File: src/rtl/imem_loader.sv
// imem_loader: receives a program image as a byte stream and writes it into
// instruction memory. Each instruction is assembled as a little-endian 32-bit
// word. The CPU is held in reset until the whole image is written and its
// checksum matches.
//
// Stream format: 4-byte LE word count N, then N words of 4 LE bytes each,
// then one checksum byte. The checksum is the XOR of the payload bytes only.
//
// Ports:
//   clk, rst      clock; asynchronous active-high reset
//   start         begins a load (honoured in IDLE, DONE and ERR)
//   byte_in       stream byte
//   byte_valid    byte_in holds a valid byte
//   byte_ready    loader accepts a byte this cycle
//   we_out        one-cycle write strobe per assembled word
//   wa_out        instruction-memory byte address of the write
//   wd_out        instruction word being written
//   cpu_hold      keeps the CPU core in reset while high
//   done          image loaded and checksum matched
//   error         oversize image or checksum mismatch
//   words_loaded  number of words written in the current load
module imem_loader #(
  parameter int unsigned                 DATA_WIDTH = 32,
  parameter int unsigned                 ADDR_WIDTH = 32,
  parameter logic [ADDR_WIDTH-1:0]       BASE_ADDR  = 32'hBFC00000,
  parameter int unsigned                 MAX_WORDS  = 1024
) (
  input  logic                  clk,
  input  logic                  rst,
  input  logic                  start,
  input  logic [7:0]            byte_in,
  input  logic                  byte_valid,
  output logic                  byte_ready,
  output logic                  we_out,
  output logic [ADDR_WIDTH-1:0] wa_out,
  output logic [DATA_WIDTH-1:0] wd_out,
  output logic                  cpu_hold,
  output logic                  done,
  output logic                  error,
  output logic [15:0]           words_loaded
);

  typedef enum logic [2:0] {
    S_IDLE,
    S_HDR,
    S_DATA,
    S_CSUM,
    S_DONE,
    S_ERR
  } state_t;

  state_t                  state_q;
  logic [1:0]              idx_q;
  logic [DATA_WIDTH-1:0]   word_q;
  logic [15:0]             n_q;
  logic [7:0]              csum_q;
  logic                    byte_ready_q;
  logic                    we_q;
  logic [ADDR_WIDTH-1:0]   wa_q;
  logic [DATA_WIDTH-1:0]   wd_q;
  logic                    cpu_hold_q;
  logic                    done_q;
  logic                    error_q;
  logic [15:0]             words_q;

  logic                    accept;
  logic                    last_byte;
  logic                    last_word;
  logic [DATA_WIDTH-1:0]   word_d;
  logic [7:0]              csum_d;
  logic [ADDR_WIDTH-1:0]   wa_d;

  assign accept    = byte_valid && byte_ready_q;
  assign last_byte = (idx_q == 2'd3);
  // New bytes enter at the top and shift down, so after four bytes the first
  // byte received sits in bits [7:0]. The header count uses the same register.
  assign word_d    = {byte_in, word_q[DATA_WIDTH-1:8]};
  assign csum_d    = csum_q ^ byte_in;
  assign wa_d      = BASE_ADDR + ADDR_WIDTH'({words_q, 2'b00});
  assign last_word = ((words_q + 16'd1) == n_q);

  always_ff @(posedge clk or posedge rst) begin
    if (rst) begin
      state_q      <= S_IDLE;
      idx_q        <= '0;
      word_q       <= '0;
      n_q          <= '0;
      csum_q       <= '0;
      byte_ready_q <= 1'b0;
      we_q         <= 1'b0;
      wa_q         <= BASE_ADDR;
      wd_q         <= '0;
      cpu_hold_q   <= 1'b1;
      done_q       <= 1'b0;
      error_q      <= 1'b0;
      words_q      <= '0;
    end else begin
      we_q <= 1'b0;
      case (state_q)
        S_IDLE, S_DONE, S_ERR: begin
          if (start) begin
            state_q      <= S_HDR;
            byte_ready_q <= 1'b1;
            idx_q        <= '0;
            words_q      <= '0;
            csum_q       <= '0;
            done_q       <= 1'b0;
            error_q      <= 1'b0;
            cpu_hold_q   <= 1'b1;
          end
        end
        S_HDR: begin
          if (accept) begin
            word_q <= word_d;
            idx_q  <= idx_q + 2'd1;
            if (last_byte) begin
              if (word_d > DATA_WIDTH'(MAX_WORDS)) begin
                state_q      <= S_ERR;
                error_q      <= 1'b1;
                byte_ready_q <= 1'b0;
              end else if (word_d == '0) begin
                state_q <= S_CSUM;
              end else begin
                // Count already bounded by MAX_WORDS, which fits in 16 bits.
                n_q     <= word_d[15:0];
                state_q <= S_DATA;
              end
            end
          end
        end
        S_DATA: begin
          if (accept) begin
            word_q <= word_d;
            csum_q <= csum_d;
            idx_q  <= idx_q + 2'd1;
            if (last_byte) begin
              we_q    <= 1'b1;
              wa_q    <= wa_d;
              wd_q    <= word_d;
              words_q <= words_q + 16'd1;
              if (last_word) state_q <= S_CSUM;
            end
          end
        end
        S_CSUM: begin
          if (accept) begin
            byte_ready_q <= 1'b0;
            if (byte_in == csum_q) begin
              state_q    <= S_DONE;
              done_q     <= 1'b1;
              cpu_hold_q <= 1'b0;
            end else begin
              state_q <= S_ERR;
              error_q <= 1'b1;
            end
          end
        end
        default: state_q <= S_IDLE;
      endcase
    end
  end

  assign byte_ready   = byte_ready_q;
  assign we_out       = we_q;
  assign wa_out       = wa_q;
  assign wd_out       = wd_q;
  assign cpu_hold     = cpu_hold_q;
  assign done         = done_q;
  assign error        = error_q;
  assign words_loaded = words_q;

endmodule

File: config.mk
export PLATFORM = asap7
export DESIGN_NAME = imem_loader
export DESIGN_NICKNAME = d
export VERILOG_FILES = /design/src/rtl/imem_loader.sv
export SDC_FILE = /design/constraint.sdc
export NUM_CORES = 1
export LEC_CHECK = 0
export BUFFER_PORTS_ARGS = -buffer_cell BUFx3_ASAP7_75t_R
export CAP_MARGIN = 20
export CORE_ASPECT_RATIO = 2
export CORE_MARGIN = 1
export CORE_UTILIZATION = 30
export CORNER = WC
export DETAILED_ROUTE_END_ITERATION = 6
export MAX_ROUTING_LAYER = M5
export SLEW_MARGIN = 20
export SYNTH_ARGS = -nofsm -noshare
export SYNTH_HDL_FRONTEND = slang
export SYNTH_SLANG_ARGS = --single-unit
File: constraint.sdc
# times in ps, capacitances in fF
create_clock -name clk -period 1080 [get_ports clk]
set_clock_uncertainty 20 [all_clocks]
set_input_delay 162 -clock clk [delete_from_list [all_inputs] [get_ports clk]]
set_output_delay 162 -clock clk [all_outputs]
set_load 5 [all_outputs]
# Word-level counts from Yosys, hierarchy flattened
# Index checks and enable logic that the tools add are counted.
dict set report word_totals {
  register_bits 146
  inputBits 12
  output_inout_bits 85
  wordCells 101
}
dict set report op_classes {
  n_addsub 3
  magnitude_cmp 1
  n_eq_ne 19
  n_mux 43
  bitwise 3
  reduce_logical 19
}
# op n
set ops {}
lappend ops {{$mux W16} 3}
lappend ops {{$add A32 B18 Y32 const A} 1}
lappend ops {{$gt A32 B11 Y1 const B} 1}
lappend ops {{$logic_not A32 Y1} 1}
lappend ops {{$pmux W16 S2} 1}
lappend ops {{$mux W3} 8}
lappend ops {{$mux W1} 20}
lappend ops {{$ne A2 B2 Y1 const B} 10}
lappend ops {{$add A16 B1 Y16 const B} 1}
lappend ops {{$eq A16 B16 Y1} 1}
lappend ops {{$mux W8} 2}
lappend ops {{$pmux W8 S2} 1}
lappend ops {{$reduce_and A7 Y1} 2}
lappend ops {{$pmux W3 S4} 1}
lappend ops {{$reduce_and A3 Y1} 3}
lappend ops {{$eq A8 B8 Y1} 1}
lappend ops {{$reduce_and A4 Y1} 2}
lappend ops {{$xor A8 B8 Y8} 1}
lappend ops {{$eq A3 B2 Y1 const B} 2}
lappend ops {{$eq A3 B3 Y1 const B} 2}
lappend ops {{$pmux W1 S3} 2}
lappend ops {{$reduce_and A6 Y1} 1}
lappend ops {{$reduce_bool A2 Y1} 3}
lappend ops {{$reduce_and A5 Y1} 1}
lappend ops {{other kinds (14)} 17}

# Longest topological paths before layout
# Gate-level depths: netlist of run 1.
dict set report logic_depth {
  word_depth 6
  depth_mapped 11
  mapped_depth_nobuf 8
}

# Least setup slack after synthesis of run 1
# No wires, ideal clock.
dict set report synth_path {
  path_kind {register -> register}
  startpoint {register words_q[4] (netlist: words_loaded[4])}
  endpoint {register state_q[0]}
  setup_time_ps 34.5
  arrival_ps 549.2
  t_required_ps 1025.5
  setup_slack_ps 476.3
  stages_incl_launch_ff 10
  n_path_buf 1
  synth_period_minus_slack_ps 603.7
  path_cell_list {DFFASRHQNx1 BUFx6f OR5x1 OR3x1 OR4x1 XNOR2x1 AND5x1 AND5x1 AO21x1 AO22x2}
}
dict set report synth_between {
  elab_chain_len 4
}
# element line
set synth_lines {}
lappend synth_lines {{from (decl)} 64} ;# logic [15:0] words_q;
lappend synth_lines {{from (signal assigned)} 140} ;# words_q <= words_q + 16'd1;
lappend synth_lines {{$add A16 B1 Y16} 80} ;# assign last_word = ((words_q + 16'd1) == n_q);
lappend synth_lines {{$eq A16 B16 Y1} 80}
lappend synth_lines {{$ne A2 B2 Y1 (no line)} n/a}
lappend synth_lines {{$reduce_and A7 Y1 (no line)} n/a}
lappend synth_lines {{to (signal assigned)} 84} ;# state_q <= S_IDLE;
lappend synth_lines {{to (signal assigned)} 102} ;# state_q <= S_HDR;
lappend synth_lines {{to (signal assigned)} 118} ;# state_q <= S_ERR;
lappend synth_lines {{to (decl)} 52} ;# state_t state_q;
# No other way between the ends.
# A chain may end at the register's enable or synchronous reset.

# Final worst setup path of run 1
dict set report layout_path {
  startpoint {register words_q[3] (netlist: words_loaded[3])}
  endpoint {register state_q[0]}
}
# The elaborated chain is that of the path after synthesis.

==> results of run 1 <==
[critical path: stages (launching register included)]
cell,delay [ps]
DFFASRHQNx1,129
OR5x1,146
OR3x1,83
OR4x1,80
XNOR2x1,25
AND5x1,65
AND5x1,64
AO21x1,33
AO22x2,32
[state kept, by name (all words and copies together), names as in the netlist]
register	flops
done	1
word_q	24
words_loaded	16
idx_q	2
wd_out	32
we_out	1
wa_out	16
error	1
n_q	16
csum_q	8
byte_ready	1
state_q	3
cpu_hold	1
[logic make-up after synthesis]
group,share of synthesized area (%)
AOI/OAI and AO/OA,18.99
xor gates and xnor gates,4.181
buffers and inverters,8.975
DFF,49.86
other,0.09431
and+or+nand+nor,17.90
[how the worst max path moves through the flow]
stage / start / endpoint / slack, ps / cells after the start
floorplan: rst / cpu_hold / 156 / 1
global placement: byte_in[3] / n_q[7] / 370 / 8
detailed placement: byte_in[3] / n_q[7] / 366 / 8
CTS: words_loaded[3] / state_q[0] / 377 / 8
global route: words_loaded[3] / state_q[0] / 363 / 8
finish: words_loaded[3] / state_q[0] / 372 / 8
[area by class of cell]
class / instances / area (um2)
Timing Repair Buffer: 88 / 8.165
Tap cell: 182 / 5.307
Clock buffer: 29 / 7.319
Sequential cell: 122 / 46.25
Multi-Input combinational cell: 370 / 38.10
Tie cell: 138 / 6.036
Inverter: 91 / 4.053
Clock inverter: 3 / 0.2187
Fill cell: 1545 / 188.4
[routing by layer]
layer	share of wire [%]	wire, um
M6	0	0
M3	56	1189
M4	4.8	102
M5	2.9	62
M7	0	0
M2	36	754
[metrics by stage]
stage / hold slack [ps] / area [um2] / util (%)
2_1_floorplan: 60.40 / 98.71 / -
6_report: 39.60 / 115.4 / 38.00
3_3_place_gp: 64.56 / 107.3 / 35.30
3_5_place_dp: 65.57 / 107.3 / 35.30
5_1_grt: 33.93 / 115.4 / 38.00
4_1_cts: 65.56 / 114.8 / 37.78
[where the power goes]
part / leakage [uW] / total, uW / internal (uW) / switching [uW]
combinational: 0.768 / 84.8 / 36.3 / 47.7
clock: 0.158 / 160 / 111 / 48.4
sequential: 0.291 / 122 / 104 / 17.5
[layout by cell type (no fill, tap or decap), drive strengths merged, types with 7 or more instances in the layout]
cell	synthesis	routed
TIEHI	1	131
DFFASRHQN	122	122
BUF	57	117
INV	91	94
OA21	77	77
NAND2	51	51
OR3	40	40
AO21	28	28
AOI21	23	23
AND2	20	20
AND3	18	18
NOR2	18	18
XOR2	12	12
XNOR2	12	12
OAI22	11	11
OAI21	10	10
OR2	9	9
OR4	9	9
AO32	8	8
TIELO	1	7
==> impl_results.md, run 1 <==
* Max-cap viol count at 0
* Initial drt markers at 177
* Min-Delay Path Class: input pin to asynchronous set/reset pin
* # nets final at 840
* H-tree Lvls at 4
* Pin count of the biggest net entering global routing at 65
* TritonCTS clock tree: built
* CTS sink cnt at 122
* Synthesized cell area at 92.76 um2
* #FFs+latches synth at 122
* First-pass GRT wire length at roughly 3.2 mm
* Final hold viol count at 0
* Post-layout min period at about 710 ps
* Worst-path fanout max at 13
* M3 usage at 15.34%
* Worst Path Required at 1142 ps
* Area grow syn2layout at 24.46%
* Vias/cell at about 6.1
* Most frequent cell after synthesis: DFFASRHQNx1
* Crit end category: flip-flop
* Max-slew violations at 0
* Overall Power at approximately 370 uW
* Area share of the largest cell type after synthesis at 49.86%
* Synthesized instance count at 642
* Core area at 303.8 um2
* Startpoint Class: flip-flop
* Run status: finished, final reports clean
* Drt drc at 0
* M4 Usage GRT at 1.627%
* Placed Instances at 989
* R2r setup slk at about 370 ps
* Cell taking the most area after synthesis: DFFASRHQNx1
* GR Util All Layers at 8.884%
* Unrepaired setup endpoints after global routing: no
* Post-route ant nets at 0
* Setup bufs post-CTS at 0
* Dpl hpwl at roughly 1.5 mm
* R2r endpoint: state_q[0]
* Non-Filler Instances at 1023
* Fmax at between 1 and 1.5 GHz
* Number of global-route vias before repair at 5934
* GRT M2 Usage at 13.38%
* Post-synth cell types at 34
* WL final at ~2.1 mm
* Register area share after synthesis at 49.86%
* Worst EP arrival at ~770 ps
* Share of layout cells above drive strength 1 at 30.44%
* Top cells by count, synth: 122 x DFFASRHQNx1, 91 x INVx1, 77 x OA21x2, 52 x BUFx2, 51 x NAND2x1
* TNS Setup at 0 ps
* Synth top area cells: DFFASRHQNx1 50%, OA21x2 8.5%, NAND2x1 4.8%, INVx1 4.3%, BUFx2 4.1%
* Async SR Flop Fraction at between 90% and 100%
* Slew at the pin with the worst max-slew slack at 237.4 ps
* Placer Congestion at between 0.5 and 0.6
* Die Area at slightly below 400 um2
* P_leak at 1.218 uW
* DP Worst Slack at 365.6 ps
* Reg clk slew, reported paths at 17 ps
* I/O Pins at 97
* Fin worst setup slack at 372.0 ps
* Setup-failing EPs final at 0
* Die height at 26.87 um
* Deepest clock path buffer count at 2
* Final period util at 65.55%
* Root buf cell: BUFx8
* Relative slew slack at between 20% and 30%
* Peak VDD IR at 1.035 mV
* Pre-Repair DR Iteration Count at 3
* Setup Crit Path Kind: flip-flop to flip-flop
* YS warnings at 1
* Die width at 14.43 um
* Power Dens Cells at 3174 nW/um2
* Syn_area_per_cell at 0.1445 um2
* Port bufs at 80
* Reg2reg start: words_loaded[3]
* Hold-fix buffers, CTS at 0
* Post-CTS sizing at 0
* Total grt overflow at 0
* N_diodes at 0
* # rows at between 90 and 100
* Ys flop type: DFFASRHQNx1
* Clock Latency Late Sink at 115 ps
* DR vias at 6225
* Starting Density at a little under a third
* Routed len/inst at between 2 and 2.5 um
* Top Usage Layer GRT: M3
* Worst Reg-to-Reg Cells at 8
* CTS Buf Count at 17
No activity file was read; power rests on OpenSTA's default activity.
==> run 2: changes to the inputs <==
--- a/config.mk
+++ b/config.mk
@@ -5,6 +5,7 @@
 export SDC_FILE = /design/constraint.sdc
 export NUM_CORES = 1
 export LEC_CHECK = 0
+export ABC_AREA = 1
 export BUFFER_PORTS_ARGS = -buffer_cell BUFx3_ASAP7_75t_R
 export CAP_MARGIN = 20
 export CORE_ASPECT_RATIO = 2
==> constraint.sdc (replaced) <==
# times in ps, capacitances in fF
create_clock -name clk -period 685 [get_ports clk]
set_clock_uncertainty 20 [all_clocks]
set_input_delay 102.75 -clock clk [delete_from_list [all_inputs] [get_ports clk]]
set_output_delay 102.75 -clock clk [all_outputs]
set_load 5 [all_outputs]
==> impl_results.md, run 2 <==
* Slew at the pin with the worst max-slew slack at 214.7 ps (was 237.4 ps)
* Routed len/inst at 1.933 um (was 2.062 um)
* H-tree Lvls at 4 (unchanged)
* P_leak at 1.247 uW (was 1.218 uW)
* Area share of the largest cell type after synthesis at 46.87% (was 49.86%)
* Cell taking the most area after synthesis: DFFASRHQNx1 (unchanged)
* Share of layout cells above drive strength 1 at 18.24% (was 30.44%)
* Worst Reg-to-Reg Cells at 12 (was 8)
* Power Dens Cells at 5269 nW/um2 (was 3174 nW/um2)
* Reg clk slew, reported paths at 18 ps (was 17 ps)
* Pre-Repair DR Iteration Count at 4 (was 3)
* Register area share after synthesis at 46.87% (was 49.86%)
* Startpoint Class: flip-flop (unchanged)
* Commonest non-fill, non-tap cell in the layout: INVx1 (was TIEHIx1)
* Placer Congestion at 0.5746 (was 0.5520)
* # nets final at 945 (was 840)
* YS warnings at 1 (unchanged)
* Core area at 323.4 um2 (was 303.8 um2)
* Die Area at 409.8 um2 (was 387.8 um2)
* WHS at 3.554 ps (was 39.60 ps)
* TNS Setup at 0 ps (unchanged)
* Max-slew violations at 0 (unchanged)
* Synthesized cell area at 98.66 um2 (was 92.76 um2)
* Min-Delay Path Class: input pin to asynchronous set/reset pin (unchanged)
* Final period util at 90.35% (was 65.55%)
* DR vias at 6668 (was 6225)
* Crit end category: flip-flop (unchanged)
* Setup-failing EPs final at 0 (unchanged)
* Worst Path Required at 740 ps (was 1142 ps)
* Vias/cell at 5.896 (was 6.085)
* Max reg flops at 32 (unchanged)
* CTS sink cnt at 122 (unchanged)
* Syn_area_per_cell at 0.1335 um2 (was 0.1445 um2)
* Synthesized instance count at 739 (was 642)
* Worst EP arrival at 674 ps (was 770 ps)
* M3 WL at 1.248 mm (was 1.189 mm)
* WL final at 2.186 mm (was 2.109 mm)
* # rows at 94 (was 91)
* Synth top area cells: DFFASRHQNx1 47%, AO21x1 8.5%, NOR2x1 7.4%, INVx1 6.5%, AND3x1 4.9% (was DFFASRHQNx1 50%, OA21x2 8.5%, NAND2x1 4.8%, INVx1 4.3%, BUFx2 4.1%)
* CTS Buf Count at 17 (unchanged)
* Commonest cells after routing, fill and taps aside: 144 x INVx1, 131 x TIEHIx1, 122 x DFFASRHQNx1 (was 131 x TIEHIx1, 122 x DFFASRHQNx1, 89 x INVx1)
* Most frequent cell after synthesis: INVx1 (was DFFASRHQNx1)
* Final hold viol count at 0 (unchanged)
* Post-synth cell types at 33 (was 34)
* Pin count of the biggest net entering global routing at 78 (was 65)
* Relative slew slack at 32.92% (was 25.80%)
* Die height at 27.65 um (was 26.87 um)
* N_diodes at 0 (unchanged)
* Die width at 14.82 um (was 14.43 um)
* Run status: finished, final reports clean (unchanged)
* Initial drt markers at 122 (was 177)
* Post-route ant nets at 0 (unchanged)
* Total grt overflow at 0 (unchanged)
* Post-layout min period at 618.9 ps (was 708.0 ps)
* M2 Routed Length at 769 um (was 754 um)
* Async SR Flop Fraction at 100.0% (unchanged)
* DR WL M4 at 100 um (was 102 um)
* Unrepaired setup endpoints after global routing: no (unchanged)
* Dpl hpwl at 1.667 mm (was 1.523 mm)
* Top cells by count, synth: 146 x INVx1, 122 x DFFASRHQNx1, 96 x AO21x1, 83 x NOR2x1, 55 x AND3x1 (was 122 x DFFASRHQNx1, 91 x INVx1, 77 x OA21x2, 52 x BUFx2, 51 x NAND2x1)
* GR Util All Layers at 8.757% (was 8.884%)
* Peak VDD IR at 1.786 mV (was 1.035 mV)
* Setup Crit Path Kind: flip-flop to flip-flop (unchanged)
* Drt drc at 0 (unchanged)
* Root buf cell: BUFx8 (unchanged)
* Clock Latency Late Sink at 119 ps (was 115 ps)
* TritonCTS clock tree: built (unchanged)
* First-pass GRT wire length at 3.445 mm (was 3.244 mm)
* Max-cap viol count at 0 (unchanged)
* Ys flop type: DFFASRHQNx1 (unchanged)
* Area grow syn2layout at 22.95% (was 24.46%)
* I/O Pins at 97 (unchanged)
* #FFs+latches synth at 122 (unchanged)
* Starting Density at 30.50% (was 30.53%)
* Number of global-route vias before repair at 6597 (was 5934)
* Worst-path fanout max at 7 (was 13)
* Fin util at 37.50% (was 38.00%)
* Fmax at 1.616 GHz (was 1.412 GHz)
* Port bufs at 80 (unchanged)
* Deepest clock path buffer count at 2 (unchanged)
[run 2: changes by cell type after synthesis, moves of 16 or more]
cell	previous run	this run
OA21x2	77	3
NAND2x1	51	31
INVx1	91	146
AND3x1	18	55
NOR2x1	18	83
OR3x1	40	5
AO21x1	28	96
OAI21x1	10	26
[run 2: where the power goes]
| part | switching [uW] | leakage (uW) | internal, uW |
|---|---|---|---|
| Sequential | 20.6 | 0.275 | 183 |
| Combinational | 124 | 0.832 | 81.3 |
| Clock | 75.5 | 0.141 | 153 |
| Total | 220 | 1.25 | 418 |
[run 2: area by class of cell]
class	count	area [um2]
Multi-Input combinational cell	408	41.45
Clock buffer	23	6.211
Tap cell	188	5.482
Sequential cell	122	46.25
Inverter	151	6.751
Clock inverter	6	0.4666
Tie cell	138	6.036
Fill cell	1627	202.1
Timing Repair Buffer	95	8.661
[run 2: logic make-up (layout without fill, tap and decap cells)]
| group | Yosys count | count (layout) | share of synthesized area [%] |
|---|---|---|---|
| buf+inv | 207 | 275 | 11.04 |
| simple gates | 228 | 228 | 22.57 |
| flops | 122 | 122 | 46.87 |
| other cells | 2 | 138 | 0.08867 |
| xor+xnor | 18 | 18 | 2.941 |
| compound gates | 162 | 162 | 16.49 |
[run 2: what timing repair did]
action	CTS	global route
hold buffers	0	1
endpoints found under the hold margin	0	11
setup buffers	0	0
endpoints found under the setup margin	0	0
gates resized for setup	0	0
[run 2: final timing paths]
kind                                      start          to  slack [ps]
worst min register to register        wa_out[2]   wa_out[2]          64
worst max-delay path            words_loaded[1]  state_q[2]          66
min in group clk                     byte_in[3]  word_q[27]           5
worst max register to register  words_loaded[1]  state_q[2]          66
max in group asynchronous                   rst  word_q[22]         427
worst min-delay path                        rst    cpu_hold           4
[run 2: metrics by stage]
stage | setup slack [ps] | area (um2) | std cells | total power (uW)
floorplan | 143.8 | 104.6 | 875 | 358.9
detailed placement | 77.14 | 113.9 | 1099 | 413.8
finish | 66.11 | 121.3 | 1131 | 639.2
global placement | 90.41 | 113.9 | 1099 | 412.4
CTS | 75.58 | 120.6 | 1128 | 644.2
global route | 51.11 | 121.3 | 1131 | 661.4
[run 2: critical path: stages, from the launching register on]
cell,delay [ps]
DFFASRHQNx1,128
NOR2x2,58
NAND2x2,63
NOR2x2,42
NAND2x1,37
INVx1,27
NOR2x2,24
XOR2x2,46
NAND3x1,25
NOR2x1,23
AOI21x1,26
OAI21x1,26
NAND2x2,23
[run 2: per-layer routing]
layer / global-route usage, % / share of wire [%]
M4: 1.612 / 4.6
M5: 2.210 / 3.1
M7: - / 0
M2: 12.99 / 35
M6: - / 0
M3: 15.58 / 57
==> run 3: changes to the inputs <==
--- a/config.mk
+++ b/config.mk
@@ -5,7 +5,6 @@
 export SDC_FILE = /design/constraint.sdc
 export NUM_CORES = 1
 export LEC_CHECK = 0
-export ABC_AREA = 1
 export BUFFER_PORTS_ARGS = -buffer_cell BUFx3_ASAP7_75t_R
 export CAP_MARGIN = 20
 export CORE_ASPECT_RATIO = 2
==> impl_results.md, run 3 (synthesized netlist as in run 1, its figures left out) <==
* Run status: finished, final reports clean (unchanged)
* Worst Path Required at 743 ps (was 740 ps)
* Unrepaired setup endpoints after global routing: no (unchanged)
* Post-route ant nets at 0 (unchanged)
* Dpl hpwl at 1.589 mm (was 1.667 mm)
* Root buf cell: BUFx8 (unchanged)
* NetSw at 190.1 uW (was 220.0 uW)
* Share of layout cells above drive strength 1 at 32.13% (was 18.24%)
* Drt drc at 0 (unchanged)
* Relative slew slack at 28.32% (was 32.92%)
* Initial drt markers at 141 (was 122)
* Max-slew violations at 0 (unchanged)
* Power Internal at 372.9 uW (was 417.9 uW)
* Switching part of the total at 33.68% (was 34.42%)
* Number of global-route vias before repair at 5976 (was 6597)
* Fmax at 1.644 GHz (was 1.616 GHz)
* Setup bufs post-CTS at 0 (unchanged)
* CTS Buf Count at 17 (unchanged)
* Peak VDD IR at 1.748 mV (was 1.786 mV)
* Worst-path fanout max at 5 (was 7)
* Total grt overflow at 0 (unchanged)
* I/O Pins at 97 (unchanged)
* Vias/cell at 6.115 (was 5.896)
* Die width at 14.43 um (was 14.82 um)
* CTS sink cnt at 122 (unchanged)
* DR WL M4 at 115 um (was 100 um)
* Final hold viol count at 0 (unchanged)
* DR vias at 6384 (was 6668)
* Min-Delay Path Class: input pin to asynchronous set/reset pin (unchanged)
* Clock Latency Late Sink at 114 ps (was 119 ps)
* TNS Setup at 0 ps (unchanged)
* Slew at the pin with the worst max-slew slack at 229.4 ps (was 214.7 ps)
* # rows at 91 (was 94)
* Starting Density at 30.53% (was 30.50%)
* Fin util at 38.28% (was 37.50%)
* Port bufs at 80 (unchanged)
* Placer Congestion at 0.5699 (was 0.5746)
* Core area at 303.8 um2 (was 323.4 um2)
* Setup Crit Path Kind: flip-flop to flip-flop (unchanged)
* Area grow syn2layout at 25.39% (was 22.95%)
* Startpoint Class: flip-flop (unchanged)
* P_leak at 1.237 uW (was 1.247 uW)
* M3 WL at 1.190 mm (was 1.248 mm)
* Max-cap viol count at 0 (unchanged)
* Register Area at 46.25 um2 (unchanged)
* Hold-fix buffers, CTS at 0 (unchanged)
* Routed len/inst at 2.076 um (was 1.933 um)
* Deepest clock path buffer count at 2 (unchanged)
* First-pass GRT wire length at 3.338 mm (was 3.445 mm)
* H-tree Lvls at 4 (unchanged)
* Reg clk slew, reported paths at 19 ps (was 18 ps)
* M2 Routed Length at 796 um (was 769 um)
* Final period util at 88.82% (was 90.35%)
* Die Area at 387.8 um2 (was 409.8 um2)
* # nets final at 861 (was 945)
* N_diodes at 0 (unchanged)
* Logic pwr share at 25.4% (was 32.2%)
* TritonCTS clock tree: built (unchanged)
* Overall Power at 564.2 uW (was 639.2 uW)
* Pre-Repair DR Iteration Count at 5 (was 4)
* Clock share of power at 41.7% (was 35.8%)
* Post-CTS sizing at 0 (unchanged)
* Commonest cells after routing, fill and taps aside: 131 x TIEHIx1, 122 x DFFASRHQNx1, 89 x INVx1 (was 144 x INVx1, 131 x TIEHIx1, 122 x DFFASRHQNx1)
* Commonest non-fill, non-tap cell in the layout: TIEHIx1 (was INVx1)
* Post-layout min period at 608.4 ps (was 618.9 ps)
* Max reg flops at 32 (unchanged)
* Pin count of the biggest net entering global routing at 65 (was 78)
* Die height at 26.87 um (was 27.65 um)
* Seq pwr share at 32.9% (was 32.0%)
* Post-DP Area at 109.2 um2 (was 113.9 um2)
* Area of the multi-input gates at 38.10 um2 (was 41.45 um2)
* Crit end category: flip-flop (unchanged)
* Power Dens Cells at 4851 nW/um2 (was 5269 nW/um2)
* Worst EP arrival at 667 ps (was 674 ps)
* GR Util All Layers at 9.081% (was 8.757%)
* Post-route design area at 116.3 um2 (was 121.3 um2)
* # fillers at 1550 (was 1627)
* WL final at 2.167 mm (was 2.186 mm)
* Setup-failing EPs final at 0 (unchanged)
run 3: metal layers:
| metal | track usage (%) | share of wire, % |
|---|---|---|
| M5 | 2.238 | 3.0 |
| M6 | - | 0 |
| M2 | 14.18 | 37 |
| M7 | - | 0 |
| M3 | 15.30 | 55 |
| M4 | 2.084 | 5.3 |
run 3: final cells by class:
| type | count | share of cell area (%) |
|---|---|---|
| tie | 138 | 5.190 |
| clock inverter | 12 | 1.116 |
| sequential | 122 | 39.76 |
| clock buffer | 20 | 5.014 |
| inverter | 91 | 3.498 |
| multi-input combinational | 370 | 32.76 |
| timing repair buffer | 109 | 8.098 |
| tap | 182 | 4.563 |
run 3: power by group through the flow:
stage,Clock (uW),Sequential (uW),Combinational (uW)
after floorplan,0,184,120
after global placement,0,188,143
after detailed placement,0,188,144
after CTS,238,186,144
after global routing,244,188,151
final,235,186,143
run 3: final timing paths:
| kind | start | slack [ps] | cells after the start | to |
|---|---|---|---|---|
| worst max-delay path | words_loaded[9] | 77 | 8 | state_q[0] |
| worst max register to register | words_loaded[9] | 77 | 8 | state_q[0] |
| max in group asynchronous | rst | 432 | 3 | wd_out[10] |
| worst min-delay path | rst | 5 | 2 | wd_out[16] |
| worst min register to register | done | 64 | 1 | done |
| min in group clk | byte_in[5] | 9 | 3 | csum_q[5] |
run 3: worst max-delay path, cell delays in order, from the launching register on:
cell	delay (ps)
DFFASRHQNx1	116
OR4x1	80
OR3x1	65
OR4x1	78
XNOR2x1	27
AND5x1	63
AND5x1	63
AO21x1	31
AO22x2	31
run 3: through the flow:
| stage | cells | setup slack, ps | hold WS (ps) |
|---|---|---|---|
| after global routing | 1044 | 65.14 | 6.088 |
| after detailed placement | 1012 | 82.21 | 64.76 |
| after floorplan | 778 | 81.32 | 60.40 |
| after global placement | 1012 | 86.61 | 64.51 |
| final | 1044 | 76.57 | 4.541 |
| after CTS | 1044 | 76.15 | 5.925 |
